[src/rtl/priority_arbiter_rr_if.sv]
// Request/grant bundle for priority_arbiter_rr.
// The master side (request sources and grant consumer) drives req, rr_en and
// out_ready; the slave side (the arbiter) returns the registered grant and
// the combinational any flag.
interface priority_arbiter_rr_if #(
  parameter int N = 8
);
  localparam int W = $clog2(N);

  logic [N-1:0] req;
  logic         rr_en;
  logic         out_ready;
  logic         out_valid;
  logic [W-1:0] num;
  logic [N-1:0] onehot;
  logic         any;

  modport master (
    output req, rr_en, out_ready,
    input  out_valid, num, onehot, any
  );

  modport slave (
    input  req, rr_en, out_ready,
    output out_valid, num, onehot, any
  );
endinterface

[src/rtl/priority_arbiter_rr.sv]
// Registered N-input arbiter with selectable fixed (highest index wins) or
// round-robin priority. A grant is presented as a binary index plus a one-hot
// vector and is held stable until the consumer accepts it with out_ready.
// On accept the arbiter re-arbitrates in the same cycle, so with out_ready
// held high and requests pending it issues one grant per cycle.
// N must match the N of the connected interface instance (legal 2..64).
module priority_arbiter_rr #(
  parameter int N = 8
) (
  input  logic                    clk,
  input  logic                    reset,
  priority_arbiter_rr_if.slave    bus
);
  localparam int W = $clog2(N);

  typedef enum logic {
    IDLE = 1'b0,
    HOLD = 1'b1
  } state_t;

  state_t       state, state_n;
  logic [W-1:0] ptr, ptr_n;
  logic         valid_q, valid_n;
  logic [W-1:0] num_q, num_n;
  logic [N-1:0] onehot_q, onehot_n;
  logic [W-1:0] arb_ptr;
  logic [W-1:0] arb_num;
  logic         load;

  // Winner selection. In round-robin mode the scan starts at p and wraps at
  // N-1 (not 2^W-1), so indices >= N are never produced for non-power-of-two N.
  function automatic logic [W-1:0] arbitrate(input logic [N-1:0] r,
                                              input logic [W-1:0] p,
                                              input logic         rr);
    logic [W-1:0] win;
    logic         found;
    int           idx;
    win   = '0;
    found = 1'b0;
    if (!rr) begin
      for (int i = 0; i < N; i++) begin
        if (r[i]) win = W'(i);
      end
    end else begin
      for (int k = 0; k < N; k++) begin
        idx = int'(p) + k;
        if (idx >= N) idx = idx - N;
        if (!found && r[idx]) begin
          win   = W'(idx);
          found = 1'b1;
        end
      end
    end
    return win;
  endfunction

  assign bus.any       = |bus.req;
  assign bus.out_valid = valid_q;
  assign bus.num       = num_q;
  assign bus.onehot    = onehot_q;

  // Next-state logic: load a new grant from IDLE or on an accept, otherwise
  // freeze the held grant; the pointer only advances on a round-robin accept.
  always_comb begin
    state_n  = state;
    ptr_n    = ptr;
    valid_n  = valid_q;
    num_n    = num_q;
    onehot_n = onehot_q;
    arb_ptr  = ptr;
    load     = 1'b0;
    case (state)
      IDLE: begin
        if (|bus.req) load = 1'b1;
      end
      HOLD: begin
        if (bus.out_ready) begin
          if (bus.rr_en) ptr_n = (num_q == W'(N - 1)) ? '0 : num_q + W'(1);
          arb_ptr = ptr_n;
          if (|bus.req) begin
            load = 1'b1;
          end else begin
            state_n  = IDLE;
            valid_n  = 1'b0;
            num_n    = '0;
            onehot_n = '0;
          end
        end
      end
      default: state_n = IDLE;
    endcase
    arb_num = arbitrate(bus.req, arb_ptr, bus.rr_en);
    if (load) begin
      state_n  = HOLD;
      valid_n  = 1'b1;
      num_n    = arb_num;
      onehot_n = {{(N-1){1'b0}}, 1'b1} << arb_num;
    end
  end

  // State and grant registers; reset drops any held grant and rewinds the pointer.
  always_ff @(posedge clk) begin
    if (reset) begin
      state    <= IDLE;
      ptr      <= '0;
      valid_q  <= 1'b0;
      num_q    <= '0;
      onehot_q <= '0;
    end else begin
      state    <= state_n;
      ptr      <= ptr_n;
      valid_q  <= valid_n;
      num_q    <= num_n;
      onehot_q <= onehot_n;
    end
  end
endmodule

[src/flat_wrapper.sv]
// flat-port wrapper written by rule: the top's interface ports become plain ports
module priority_arbiter_rr_flat 
#(
  parameter int N = 8
)
  (clk, reset, bus_req, bus_rr_en, bus_out_ready, bus_out_valid, bus_num, bus_onehot, bus_any);
  priority_arbiter_rr_if #(.N(N)) bus_i ();
  input  logic clk;
  input  logic reset;
  input wire logic [$bits(bus_i.req)-1:0] bus_req;
  input wire logic [$bits(bus_i.rr_en)-1:0] bus_rr_en;
  input wire logic [$bits(bus_i.out_ready)-1:0] bus_out_ready;
  output wire logic [$bits(bus_i.out_valid)-1:0] bus_out_valid;
  output wire logic [$bits(bus_i.num)-1:0] bus_num;
  output wire logic [$bits(bus_i.onehot)-1:0] bus_onehot;
  output wire logic [$bits(bus_i.any)-1:0] bus_any;
  assign bus_i.req = bus_req;
  assign bus_i.rr_en = bus_rr_en;
  assign bus_i.out_ready = bus_out_ready;
  assign bus_out_valid = bus_i.out_valid;
  assign bus_num = bus_i.num;
  assign bus_onehot = bus_i.onehot;
  assign bus_any = bus_i.any;
  priority_arbiter_rr #(.N(N)) u_core (.clk(clk), .reset(reset), .bus(bus_i));
endmodule
[config.mk]
export PLATFORM = asap7
export DESIGN_NAME = priority_arbiter_rr_flat
export DESIGN_NICKNAME = d
export VERILOG_FILES = /design/src/rtl/priority_arbiter_rr_if.sv /design/src/rtl/priority_arbiter_rr.sv /design/src/flat_wrapper.sv
export SDC_FILE = /design/constraint.sdc
export NUM_CORES = 1
export LEC_CHECK = 0
export ABC_AREA = 1
export BUFFER_PORTS_ARGS = -buffer_cell BUFx2_ASAP7_75t_R
export CORE_ASPECT_RATIO = 0.8
export CORE_MARGIN = 2
export CORE_UTILIZATION = 62
export CORNER = TC
export CTS_BUF_LIST = BUFx4_ASAP7_75t_R
export CTS_CLUSTER_DIAMETER = 15
export CTS_CLUSTER_SIZE = 8
export DETAILED_ROUTE_END_ITERATION = 12
export PLACE_DENSITY = 0.95
export SLEW_MARGIN = 20
export SYNTH_ARGS = -nofsm -noshare
export SYNTH_HDL_FRONTEND = slang
export SYNTH_SLANG_ARGS = --single-unit
[constraint.sdc]
# times in ps, capacitances in fF
create_clock -name clk -period 593 [get_ports clk]
set_clock_uncertainty 20 [all_clocks]
set_input_delay 118.6 -clock clk [delete_from_list [all_inputs] [get_ports clk]]
set_output_delay 118.6 -clock clk [all_outputs]
set_load 0.5 [all_outputs]
==> metrics.json, run 1 <==
{
  "logic_synthesis": {
    "synth_fa_ha_area_frac": 0,
    "synth.yosys.warnings": 1,
    "main_combinational_cell_family_by_area_after_synthesis": "simple AND/OR/NAND/NOR gates",
    "synth_top_cell_by_area": "OAI21x1_ASAP7_75t_R",
    "netlist_instances": 316,
    "synth_top_area_cells": "OAI21x1_ASAP7_75t_R, DFFHQNx1_ASAP7_75t_R, AOI21x1_ASAP7_75t_R",
    "synth-compound-area-share": 0.350,
    "synth_area_per_cell_um2": 0.110,
    "synth_area_um2": 34.8,
    "synth_cell_type_count": 27,
    "netlist_top_cells_count": "NAND2x1_ASAP7_75t_R, INVx1_ASAP7_75t_R, OAI21x1_ASAP7_75t_R",
    "postSynth.asyncResetShare": 0,
    "predominant_post_synthesis_flop_cell": "DFFHQNx1_ASAP7_75t_R",
    "synth_xor_area_frac": 0.0414,
    "post_synth_and_or_nand_nor_area_fraction": 0.385,
    "synth_largest_type_area_fraction": 0.147,
    "synth_fp_nets": 328,
    "synthMostInstantiatedCell": "NAND2x1_ASAP7_75t_R",
    "ys_seq_area_frac": 0.134,
    "number_of_synthesized_register_bits": 16
  },
  "power": {
    "leakage_uw": 0.0300,
    "netSwitchingPower_uw": 86.4,
    "peakVddDrop_uv": 1190,
    "pwr_per_cell_area_nw_per_um2": 4420,
    "p_comb_frac": 0.654,
    "seq_power_share": 0.224,
    "internal_power_uw": 84.8,
    "switching_share": 0.505,
    "clock_power_share": 0.122,
    "p_total_uw": 171
  },
  "worst_setup_path": {
    "critical_path.max_stage_delay_ps": 36,
    "endpoint_kind": "flip-flop",
    "path_cells": "BUFx2, NAND2x2, NOR2x1, NOR2x1, AOI21x1, BUFx3, XOR2x2, AOI21x1, NOR2x1, INVx2, NOR3x2, NAND3x2, NOR2x2, NAND2x1, NAND2x1, OAI21x1, NOR2x1, OA21x2",
    "critical_path.slowest_cell": "OAI21x1_ASAP7_75t_R",
    "timing.critical_path.mode_cell": "NOR2x1_ASAP7_75t_R",
    "crit_path_start_kind": "primary input",
    "cp_data_arrival_time_ps": 571,
    "critical_path_peak_fanout": 5,
    "cp_data_required_time_ps": 621,
    "crit_type": "primary input to flip-flop"
  },
  "clock_tree": {
    "worstSkewPairLatency_ps": 51,
    "setup_bufs_post_cts": 0,
    "cts_inserted_buffers": 3,
    "clkSinkCount": 16,
    "max-clock-path-buffers": 2,
    "postcts_resize_cnt": 0,
    "worst_path_clk_slew_ps": 21,
    "cts_tree": "built",
    "hold_fix_buffer_count_after_cts": 0,
    "clk_root_buffer_cell": "BUFx4_ASAP7_75t_R",
    "htree_depth": 1
  },
  "floorplan": {
    "dieWidth_um": 12.4,
    "initial_utilization": 0.646,
    "die_y_um": 10.7,
    "rows": 24,
    "placeableCoreArea_um2": 53.9,
    "area_enclosed_by_the_die_boundary_um2": 133,
    "top_level_ports": 25
  },
  "final_layout": {
    "layout-area-overhead-vs-synth_pct": 11.2,
    "layout.nets": 362,
    "finalNonFillerCells": 397,
    "final_core_utilization": 0.719,
    "antenna_cells_inserted": 0,
    "postLayoutCellArea_um2": 38.7,
    "ratio_of_cells_with_drive_above_1_in_the_final_layout": 0.232
  },
  "route": {
    "drtAntennaViolNets": 0,
    "finalWirelength_um": 708,
    "drc_violations_left": 0,
    "drtPass1Iterations": 4,
    "via_count": 2760,
    "vias_per_cell": 6.95,
    "detailed_route_wire_length_per_cell_um": 1.78,
    "dr_iter_0_viols": 36
  },
  "sta": {
    "maxClockFrequency_ghz": 1.84,
    "grt_setup_unrepaired": "false",
    "finalHoldViolCount": 0,
    "min_period_over_period": 0.915,
    "finalMaxSlewViolations": 0,
    "layout_min_cycle_time_ps": 543,
    "maxSlewHeadroom": 0.634,
    "timing_worst_slew_pin_value_ps": 117,
    "final_critical_path_setup_slack_ps": 50.2,
    "setup_viol": 0
  },
  "grt": {
    "grt_first_pass_wirelength_um": 1200,
    "globalRouteTotalUtil": 0.0677,
    "first_global_vias": 2616,
    "grt-ovfl-total": 0,
    "grt_start_max_net_pins": 13
  },
  "placement": {
    "dp.final_hpwl_um": 625,
    "placed_cell_area_um2": 38.4,
    "numPlacedInstances": 393,
    "place.port_buffers": 24,
    "dpl_worst_slack_ps": -0.287,
    "place.gp.congestion": 0.573
  },
  "job": {
    "timing.max_cap.violations": 0
  },
  "min_path": {
    "hold_path_class": "flip-flop to flip-flop"
  },
  "run_status": {
    "outcome": "finished clean"
  }
}
==> cell type report <==
class                           instances  area (um^2)
Sequential cell                        16         4.67
Tap cell                               48         1.40
Fill cell                             274         15.1
Clock inverter                          1       0.0583
Clock buffer                            3        0.306
Inverter                               48         2.14
Multi-Input combinational cell        242         27.0
Timing Repair Buffer                   39         3.12
==> layer usage <==
layer	wire length [um]	vias up	track usage
M7	0	-	0
M5	10	0	0.00851
M4	95	13	0.0179
M6	0	0	0
M2	268	1453	0.162
M1	-	1099	-
M3	333	195	0.136
==> critical path, delay by kind of cell <==
kind | cells | cell delay [ps]
simple gates | 10 | 228
buf+inv | 3 | 72
compound gates | 4 | 111
xor+xnor | 1 | 35
==> final timing paths <==
kind                   startpoint              endpoint  slack [ps]  cells past startpoint
min reg2reg  u_core.bus.onehot[3]  u_core.bus.onehot[3]          51                      3
max reg2reg          u_core.state     u_core.bus.num[1]          58                     16
min          u_core.bus.onehot[3]  u_core.bus.onehot[3]          51                      3
max                 bus_out_ready     u_core.bus.num[1]          50                     18
==> cell families after synthesis <==
logic type                count (synthesis)
buffers and inverters                    58
and+or+nand+nor                         123
AOI/OAI and AO/OA                       110
xor gates and xnor gates                  9
DFF                                      16
==> power groups by stage <==
stage	logic [uW]	clock network, uW	registers (uW)
final	112	20.8	38.4
after global routing	117	21.8	38.5
after CTS	112	20.6	38.4
after detailed placement	112	0	39.6
after global placement	110	0	39.6
after floorplan	97.9	0	38.5
==> stage by stage <==
stage / hold slack, ps / TNS, ps
after floorplan: 48.9 / 0
after global placement: 49.6 / 0
after detailed placement: 50.1 / -0.287
after CTS: 50.9 / 0
after global routing: 53.6 / 0
final: 50.5 / 0
==> state kept, by name, summed over array words and instances (netlist names) <==
signal,count
u_core.bus.num,3
u_core.bus.onehot,8
u_core.bus.out_valid,1
u_core.ptr,3
u_core.state,1
==> cell usage in the layout, fill, tap and decap left out, types with 4 or more instances in the layout <==
| cell type | instances |
|---|---|
| NAND2x1_ASAP7_75t_R | 51 |
| INVx1_ASAP7_75t_R | 45 |
| OAI21x1_ASAP7_75t_R | 44 |
| AOI21x1_ASAP7_75t_R | 39 |
| NOR2x1_ASAP7_75t_R | 27 |
| BUFx2_ASAP7_75t_R | 24 |
| AO21x1_ASAP7_75t_R | 18 |
| DFFHQNx1_ASAP7_75t_R | 16 |
| NAND3x1_ASAP7_75t_R | 14 |
| BUFx3_ASAP7_75t_R | 14 |
| AND2x2_ASAP7_75t_R | 10 |
| NOR3x1_ASAP7_75t_R | 10 |
| XOR2x2_ASAP7_75t_R | 9 |
| OA21x2_ASAP7_75t_R | 7 |
| INVx2_ASAP7_75t_R | 4 |
(Power assumes the default switching activity.)
==> run 2, diff against run 1 <==
Settings changed: ABC_AREA 1 to default, CORE_UTILIZATION 62 to 54, PLACE_DENSITY 0.95 to 0.87.
==> metrics.json, run 2 <==
{
  "run_status": {
    "outcome": "finished clean"
  },
  "min_path": {
    "hold_path_class": "flip-flop to flip-flop"
  },
  "route": {
    "m3_length": {"value": 328, "unit": "um", "change": "-1.5%"},
    "drc_violations_left": {"value": 0, "change": "unchanged"},
    "detailed_route_wire_length_per_cell": {"value": 2.10, "unit": "um", "change": "+18%"},
    "wirelength_m2": {"value": 299, "unit": "um", "change": "+12%"},
    "via_count": {"value": 2812, "change": "+1.9%"},
    "vias_per_cell": {"value": 8.03, "change": "+16%"},
    "drtPass1Iterations": {"value": 2, "change": "-2"},
    "dr_iter_0_viols": {"value": 74, "change": "+110%"},
    "finalWirelength": {"value": 736, "unit": "um", "change": "+4.0%"},
    "dr_wl_m4": {"value": 96, "unit": "um", "change": "+1.1%"},
    "dr.max_layer_used": "M5",
    "drtAntennaViolNets": {"value": 0, "change": "unchanged"}
  },
  "floorplan": {
    "top_level_ports": {"value": 25, "change": "unchanged"},
    "initial_utilization": {"value": 0.565, "change": "-0.0814"},
    "area_enclosed_by_the_die_boundary": {"value": 140, "unit": "um^2", "change": "+6.0%"},
    "dieWidth": {"value": 12.8, "unit": "um", "change": "+3.1%"},
    "placeableCoreArea": {"value": 58.7, "unit": "um^2", "change": "+8.9%"},
    "die_y": {"value": 11.0, "unit": "um", "change": "+2.8%"},
    "rows": {"value": 25, "change": "+4.2%"}
  },
  "logic_synthesis": {
    "synth_fa_ha_area_frac": {"value": 0, "change": "unchanged"},
    "synthMostInstantiatedCell": "INVx1_ASAP7_75t_R",
    "synth_xor_area_frac": {"value": 0.0387, "change": "-0.00274"},
    "predominant_post_synthesis_flop_cell": "DFFHQNx1_ASAP7_75t_R",
    "synth_area": {"value": 33.2, "unit": "um^2", "change": "-4.8%"},
    "netlist_instances": {"value": 277, "change": "-12%"},
    "synth_fp_nets": {"value": 289, "change": "-12%"},
    "main_combinational_cell_family_by_area_after_synthesis": "compound AO/OA/AOI/OAI gates",
    "netlist_top_cells_count": "INVx1_ASAP7_75t_R, NAND2x1_ASAP7_75t_R, AO21x1_ASAP7_75t_R, OA211x2_ASAP7_75t_R",
    "postSynth.asyncResetShare": {"value": 0, "change": "unchanged"},
    "number_of_synthesized_register_bits": {"value": 16, "change": "unchanged"},
    "synth.yosys.warnings": {"value": 1, "change": "unchanged"},
    "synth_area_per_cell": {"value": 0.120, "unit": "um^2", "change": "+8.6%"},
    "synth-compound-area-share": {"value": 0.398, "change": "+0.0480"},
    "ys_seq_area_frac": {"value": 0.141, "change": "+0.00677"},
    "synth_top_area_cells": "DFFHQNx1_ASAP7_75t_R, OA211x2_ASAP7_75t_R, NAND2x1_ASAP7_75t_R",
    "synth_top_cell_by_area": "DFFHQNx1_ASAP7_75t_R",
    "synth_largest_type_area_fraction": {"value": 0.141, "change": "-0.00662"},
    "post_synth_and_or_nand_nor_area_fraction": {"value": 0.340, "change": "-0.0452"},
    "synth_cell_type_count": {"value": 50, "change": "+85%"}
  },
  "worst_setup_path": {
    "critical_path.slowest_cell": "OR5x1_ASAP7_75t_R",
    "critical_path.max_stage_delay": {"value": 56, "unit": "ps", "change": "+20 ps"},
    "crit_path_start_kind": "primary input",
    "timing.critical_path.mode_cell": "AOI21x1_ASAP7_75t_R",
    "crit_type": "primary input to flip-flop",
    "worst-r2r-setup-slack": {"value": 94, "unit": "ps", "change": "+36 ps"},
    "path_cells": "BUFx2, INVx5, OR3x2, AOI21x1, BUFx3, AO21x2, AND5x1, AOI21x1, OR5x1, OAI21x1, OA31x2, AO32x2",
    "endpoint_kind": "flip-flop",
    "cp_data_required_time": {"value": 612, "unit": "ps", "change": "-9 ps"},
    "cp_data_arrival_time": {"value": 542, "unit": "ps", "change": "-29 ps"},
    "critical_path_peak_fanout": {"value": 14, "change": "+9"}
  },
  "final_layout": {
    "ratio_of_cells_with_drive_above_1_in_the_final_layout": {"value": 0.460, "change": "+0.228"},
    "largest_register_ff_count": {"value": 8, "change": "unchanged"},
    "layout-area-overhead-vs-synth_pct": 7.65,
    "commonest_non_fill_non_tap_cells_in_the_layout": "INVx1_ASAP7_75t_R, BUFx2_ASAP7_75t_R, NAND2x1_ASAP7_75t_R, AO21x1_ASAP7_75t_R, OA211x2_ASAP7_75t_R",
    "fillers": {"value": 305, "change": "+11%"},
    "layout.nets": {"value": 313, "change": "-14%"},
    "antenna_cells_inserted": {"value": 0, "change": "unchanged"},
    "sequential_cell_area_in_the_final_layout": {"value": 4.67, "unit": "um^2", "change": "unchanged"},
    "finalNonFillerCells": {"value": 350, "change": "-12%"},
    "multi_input_area": {"value": 25.7, "unit": "um^2", "change": "-4.8%"}
  },
  "sta": {
    "timing_worst_slew_pin_value": {"value": 118, "unit": "ps", "change": "+0.913 ps"},
    "finalMaxSlewViolations": {"value": 0, "change": "unchanged"},
    "maxClockFrequency": {"value": 1.92, "unit": "GHz", "change": "+4.0%"},
    "finalHoldViolCount": {"value": 0, "change": "unchanged"},
    "maxSlewHeadroom": {"value": 0.631, "change": "-0.00285"},
    "min_period_over_period": {"value": 0.880, "change": "-0.0349"},
    "grt_setup_unrepaired": "false",
    "setup_viol": {"value": 0, "change": "unchanged"},
    "totalNegativeSetupSlack": {"value": 0, "unit": "ps", "change": "unchanged"},
    "layout_min_cycle_time": {"value": 522, "unit": "ps", "change": "-20.7 ps"}
  },
  "clock_tree": {
    "max-clock-path-buffers": {"value": 2, "change": "unchanged"},
    "cts_tree": "built",
    "clkSinkCount": {"value": 16, "change": "unchanged"},
    "cts_inserted_buffers": {"value": 3, "change": "unchanged"},
    "worst_path_clk_slew": {"value": 21, "unit": "ps", "change": "about the same"},
    "setup_bufs_post_cts": {"value": 0, "change": "unchanged"},
    "hold_fix_buffer_count_after_cts": {"value": 0, "change": "unchanged"},
    "postcts_resize_cnt": {"value": 0, "change": "unchanged"},
    "htree_depth": {"value": 1, "change": "unchanged"},
    "worstSkewPairLatency": {"value": 51, "unit": "ps", "change": "about the same"},
    "clk_root_buffer_cell": "BUFx4_ASAP7_75t_R"
  },
  "placement": {
    "place.port_buffers": {"value": 24, "change": "unchanged"},
    "dp.final_hpwl": {"value": 626, "unit": "um", "change": "+0.11%"},
    "numPlacedInstances": {"value": 346, "change": "-12%"},
    "place.gp.congestion": {"value": 0.633, "change": "+11%"}
  },
  "grt": {
    "grt_start_max_net_pins": {"value": 16, "change": "+3"},
    "grt_first_pass_wirelength": {"value": 1170, "unit": "um", "change": "-2.5%"},
    "globalRouteTotalUtil": {"value": 0.0612, "change": "-0.00648"},
    "grt-ovfl-total": {"value": 0, "change": "unchanged"},
    "first_global_vias": {"value": 2348, "change": "-10%"}
  },
  "power": {
    "leakage": {"value": 0.0289, "unit": "uW", "change": "-3.8%"},
    "peakVddDrop": {"value": 1270, "unit": "uV", "change": "+7.1%"},
    "pwr_per_cell_area": {"value": 4300, "unit": "nW/um^2", "change": "-2.6%"}
  },
  "job": {
    "timing.max_cap.violations": {"value": 0, "change": "unchanged"}
  }
}
[run 2: kinds of logic after synthesis]
| family | after synthesis |
|---|---|
| simple gates | 111 |
| compound gates | 105 |
| buf+inv | 37 |
| flops | 16 |
| xor+xnor | 8 |
[run 2: final cells by class]
class / count / area share
Tap cell: 50 / 0.0408
Inverter: 28 / 0.0380
Clock inverter: 1 / 0.00163
Timing Repair Buffer: 28 / 0.0588
Clock buffer: 3 / 0.00858
Sequential cell: 16 / 0.131
Multi-Input combinational cell: 224 / 0.721
[run 2: worst paths after layout]
path                                           start              endpoint  cells after the start
worst max register to register     u_core.bus.num[1]  u_core.bus.onehot[1]                     11
worst min-delay path            u_core.bus.out_valid  u_core.bus.out_valid                      1
worst max-delay path                       bus_rr_en  u_core.bus.onehot[2]                     12
worst min register to register  u_core.bus.out_valid  u_core.bus.out_valid                      1
[run 2: per-layer routing]
layer  track usage  up-vias
M7               0        -
M6               0        0
M5         0.00865        0
M4          0.0152       17
M3           0.114      224
M2           0.157     1504
M1               -     1067
[run 2: worst max-delay path: cells and delay by family]
kind | cells | cell delay (ps)
AOI/OAI and AO/OA | 6 | 179
and+or+nand+nor | 3 | 156
buffers and inverters | 3 | 81
[run 2: power by group]
part	internal, uW	switching (uW)
clock	9.60	11.0
sequential	35.6	2.51
combinational	44.4	50.4
[run 2: stage by stage]
stage / worst slack [ps] / cell area (um^2) / total power (uW) / util / hold slack, ps
detailed placement: 14.6 / 35.3 / 133 / 0.602 / 38.1
CTS: 73.8 / 35.7 / 153 / 0.608 / 39.1
finish: 70.9 / 35.7 / 154 / 0.608 / 39.1
global placement: 14.0 / 35.3 / 132 / 0.602 / 38.4
floorplan: 69.4 / 33.2 / 122 / - / 36.3
global route: 60.1 / 35.7 / 158 / 0.608 / 41.1
==> run 3, diff against run 2 <==
Settings changed: CORE_MARGIN 2 to 2.5.
Clock period 593 ps to 510 ps, I/O delays scaled along.
==> metrics.json, run 3 (synthesized netlist as in run 2, its figures left out) <==
{
  "run_status": {
    "outcome": "finished clean"
  },
  "power": {
    "clock_power_share": {"value": 0.126, "change": "-0.008"},
    "internal_power": {"value": 115, "unit": "uW", "change": "+29%"},
    "netSwitchingPower": {"value": 77.3, "unit": "uW", "change": "+21%"},
    "p_comb_frac": {"value": 0.645, "change": "+0.027"},
    "seq_power_share": {"value": 0.229, "change": "-0.019"},
    "switching_share": {"value": 0.402, "change": "-0.0149"},
    "leakage": {"value": 0.0348, "unit": "uW", "change": "+21%"},
    "p_total": {"value": 193, "unit": "uW", "change": "+25%"},
    "pwr_per_cell_area": {"value": 4900, "unit": "nW/um^2", "change": "+14%"},
    "peakVddDrop": {"value": 1150, "unit": "uV", "change": "-9.4%"}
  },
  "sta": {
    "maxClockFrequency_ghz": 2.08,
    "timing_worst_slew_pin_value": {"value": 65.6, "unit": "ps", "change": "-52.4 ps"},
    "finalMaxSlewViolations": {"value": 0, "change": "unchanged"},
    "maxSlewHeadroom": {"value": 0.795, "change": "+0.164"},
    "min_period_over_period": 0.943,
    "grt_setup_unrepaired": "false",
    "layout_min_cycle_time_ps": 481,
    "finalHoldViolCount": {"value": 0, "change": "unchanged"},
    "setup_viol": {"value": 0, "change": "unchanged"},
    "hold_ws": {"value": 39.5, "unit": "ps", "change": "+0.423 ps"}
  },
  "grt": {
    "globalRouteTotalUtil": {"value": 0.0558, "change": "-0.00541"},
    "gr-usage-m4": {"value": 0.0258, "change": "+0.0107"},
    "m3_track_demand_over_resource": {"value": 0.105, "change": "-0.00859"},
    "first_global_vias": {"value": 2588, "change": "+10%"},
    "grt_first_pass_wirelength": {"value": 1260, "unit": "um", "change": "+7.5%"},
    "grt-ovfl-total": {"value": 0, "change": "unchanged"},
    "global_route.usage.m2": {"value": 0.131, "change": "-0.0254"},
    "grt_start_max_net_pins": {"value": 12, "change": "-4"},
    "grt_busiest_layer": "M2"
  },
  "min_path": {
    "hold_path_class": "flip-flop to flip-flop"
  },
  "final_layout": {
    "ratio_of_cells_with_drive_above_1_in_the_final_layout": {"value": 0.522, "change": "+0.0621"},
    "antenna_cells_inserted": {"value": 0, "change": "unchanged"},
    "commonest_non_fill_non_tap_cells_in_the_layout": "BUFx3_ASAP7_75t_R, INVx1_ASAP7_75t_R, BUFx2_ASAP7_75t_R, NAND2x1_ASAP7_75t_R",
    "fillers": {"value": 283, "change": "-7.2%"},
    "largest_register_ff_count": {"value": 8, "change": "unchanged"},
    "postLayoutCellArea": {"value": 39.3, "unit": "um^2", "change": "+10%"},
    "most_common_cell_after_layout_fill_and_taps_aside": "BUFx3_ASAP7_75t_R",
    "layout.nets": {"value": 352, "change": "+12%"},
    "layout-area-overhead-vs-synth_pct": 18.6
  },
  "worst_setup_path": {
    "crit_type": "flip-flop to flip-flop",
    "cp_data_arrival_time": {"value": 500, "unit": "ps", "change": "-42 ps"},
    "worst_path_dominant_cell_family": "simple AND/OR/NAND/NOR gates",
    "critical_path.max_stage_delay": {"value": 68, "unit": "ps", "change": "+12 ps"},
    "worst-r2r-setup-slack": {"value": 29, "unit": "ps", "change": "-65 ps"},
    "crit_path_start_kind": "flip-flop",
    "critical_path_peak_fanout": {"value": 8, "change": "-6"},
    "critPathBufInv": {"value": 2, "change": "-1"},
    "path_cells": "XNOR2x2, AND4x1, AOI21x1, BUFx6f, AO21x2, NAND3x2, AND4x1, AND5x2, AOI221x1, BUFx3, AO211x2, AOI21x1",
    "cp_data_required_time": {"value": 529, "unit": "ps", "change": "-83 ps"},
    "endpoint_kind": "flip-flop",
    "critical_path.slowest_cell": "DFFHQNx1_ASAP7_75t_R"
  },
  "route": {
    "drtPass1Iterations": {"value": 4, "change": "+2"},
    "drc_violations_left": {"value": 0, "change": "unchanged"},
    "drtAntennaViolNets": {"value": 0, "change": "unchanged"},
    "vias_per_cell": {"value": 7.45, "change": "-7.3%"},
    "finalWirelength": {"value": 778, "unit": "um", "change": "+5.7%"},
    "via_count": {"value": 2897, "change": "+3.0%"},
    "detailed_route_wire_length_per_cell": {"value": 2.00, "unit": "um", "change": "-4.9%"},
    "dr_iter_0_viols": {"value": 96, "change": "+30%"}
  },
  "floorplan": {
    "area_enclosed_by_the_die_boundary": {"value": 165, "unit": "um^2", "change": "+18%"},
    "top_level_ports": {"value": 25, "change": "unchanged"},
    "placeableCoreArea": {"value": 58.7, "unit": "um^2", "change": "unchanged"},
    "die_y": {"value": 12.0, "unit": "um", "change": "+9.1%"},
    "rows": {"value": 25, "change": "unchanged"},
    "initial_utilization": {"value": 0.565, "change": "unchanged"},
    "dieWidth": {"value": 13.8, "unit": "um", "change": "+7.8%"}
  },
  "clock_tree": {
    "worstSkewPairLatency": {"value": 51, "unit": "ps", "change": "about the same"},
    "max-clock-path-buffers": {"value": 2, "change": "unchanged"},
    "postcts_resize_cnt": {"value": 0, "change": "unchanged"},
    "setup_bufs_post_cts": {"value": 0, "change": "unchanged"},
    "htree_depth": {"value": 1, "change": "unchanged"},
    "clk_root_buffer_cell": "BUFx4_ASAP7_75t_R",
    "clkSinkCount": {"value": 16, "change": "unchanged"},
    "hold_fix_buffer_count_after_cts": {"value": 0, "change": "unchanged"},
    "worst_path_clk_slew": {"value": 21, "unit": "ps", "change": "about the same"},
    "cts_inserted_buffers": {"value": 3, "change": "unchanged"},
    "cts_tree": "built"
  },
  "placement": {
    "place.port_buffers": {"value": 24, "change": "unchanged"},
    "placed_cell_area": {"value": 39.0, "unit": "um^2", "change": "+10%"},
    "place.gp.congestion": {"value": 0.624, "change": "-1.4%"},
    "dp.final_hpwl": {"value": 680, "unit": "um", "change": "+8.6%"}
  },
  "job": {
    "timing.max_cap.violations": {"value": 0, "change": "unchanged"}
  }
}
run 3: worst paths after layout:
kind	endpoint	cells past startpoint	from
worst max-delay path	u_core.bus.num[0]	12	u_core.bus.num[1]
worst min-delay path	u_core.bus.out_valid	1	u_core.bus.out_valid
worst min register to register	u_core.bus.out_valid	1	u_core.bus.out_valid
worst max register to register	u_core.bus.num[0]	12	u_core.bus.num[1]
run 3: layout make-up:
class | count | area, um^2 | area share
timing repair buffer | 67 | 5.74 | 0.146
clock buffer | 3 | 0.306 | 0.00778
multi-input combinational | 224 | 25.7 | 0.655
tap | 50 | 1.46 | 0.0371
sequential | 16 | 4.67 | 0.119
inverter | 28 | 1.36 | 0.0345
clock inverter | 1 | 0.0583 | 0.00148
run 3: metrics by stage:
step | setup TNS (ps) | cells | util | setup slack [ps]
2_1_floorplan | 0 | 277 | - | 2.97
3_3_place_gp | -57.3 | 385 | 0.664 | -12.5
3_5_place_dp | -94.4 | 385 | 0.664 | -16.0
4_1_cts | 0 | 389 | 0.670 | 31.9
5_1_grt | 0 | 389 | 0.670 | 16.9
6_report | 0 | 389 | 0.670 | 29.1
run 3: per-layer routing:
metal	part of all wire	up-vias	wire (um)
M2	0.37	1537	289
M7	0	-	0
M1	-	1145	-
M3	0.46	202	357
M6	0	0	0
M4	0.16	11	122
M5	0.010	2	8
run 3: power by group through the flow:
stage	Clock (uW)	Combinational (uW)	Sequential [uW]
5_1_grt	25.9	129	44.2
6_report	24.3	124	44.0
3_3_place_gp	0	122	45.5
2_1_floorplan	0	96.8	45.2
4_1_cts	24.1	123	44.1
3_5_place_dp	0	123	45.5
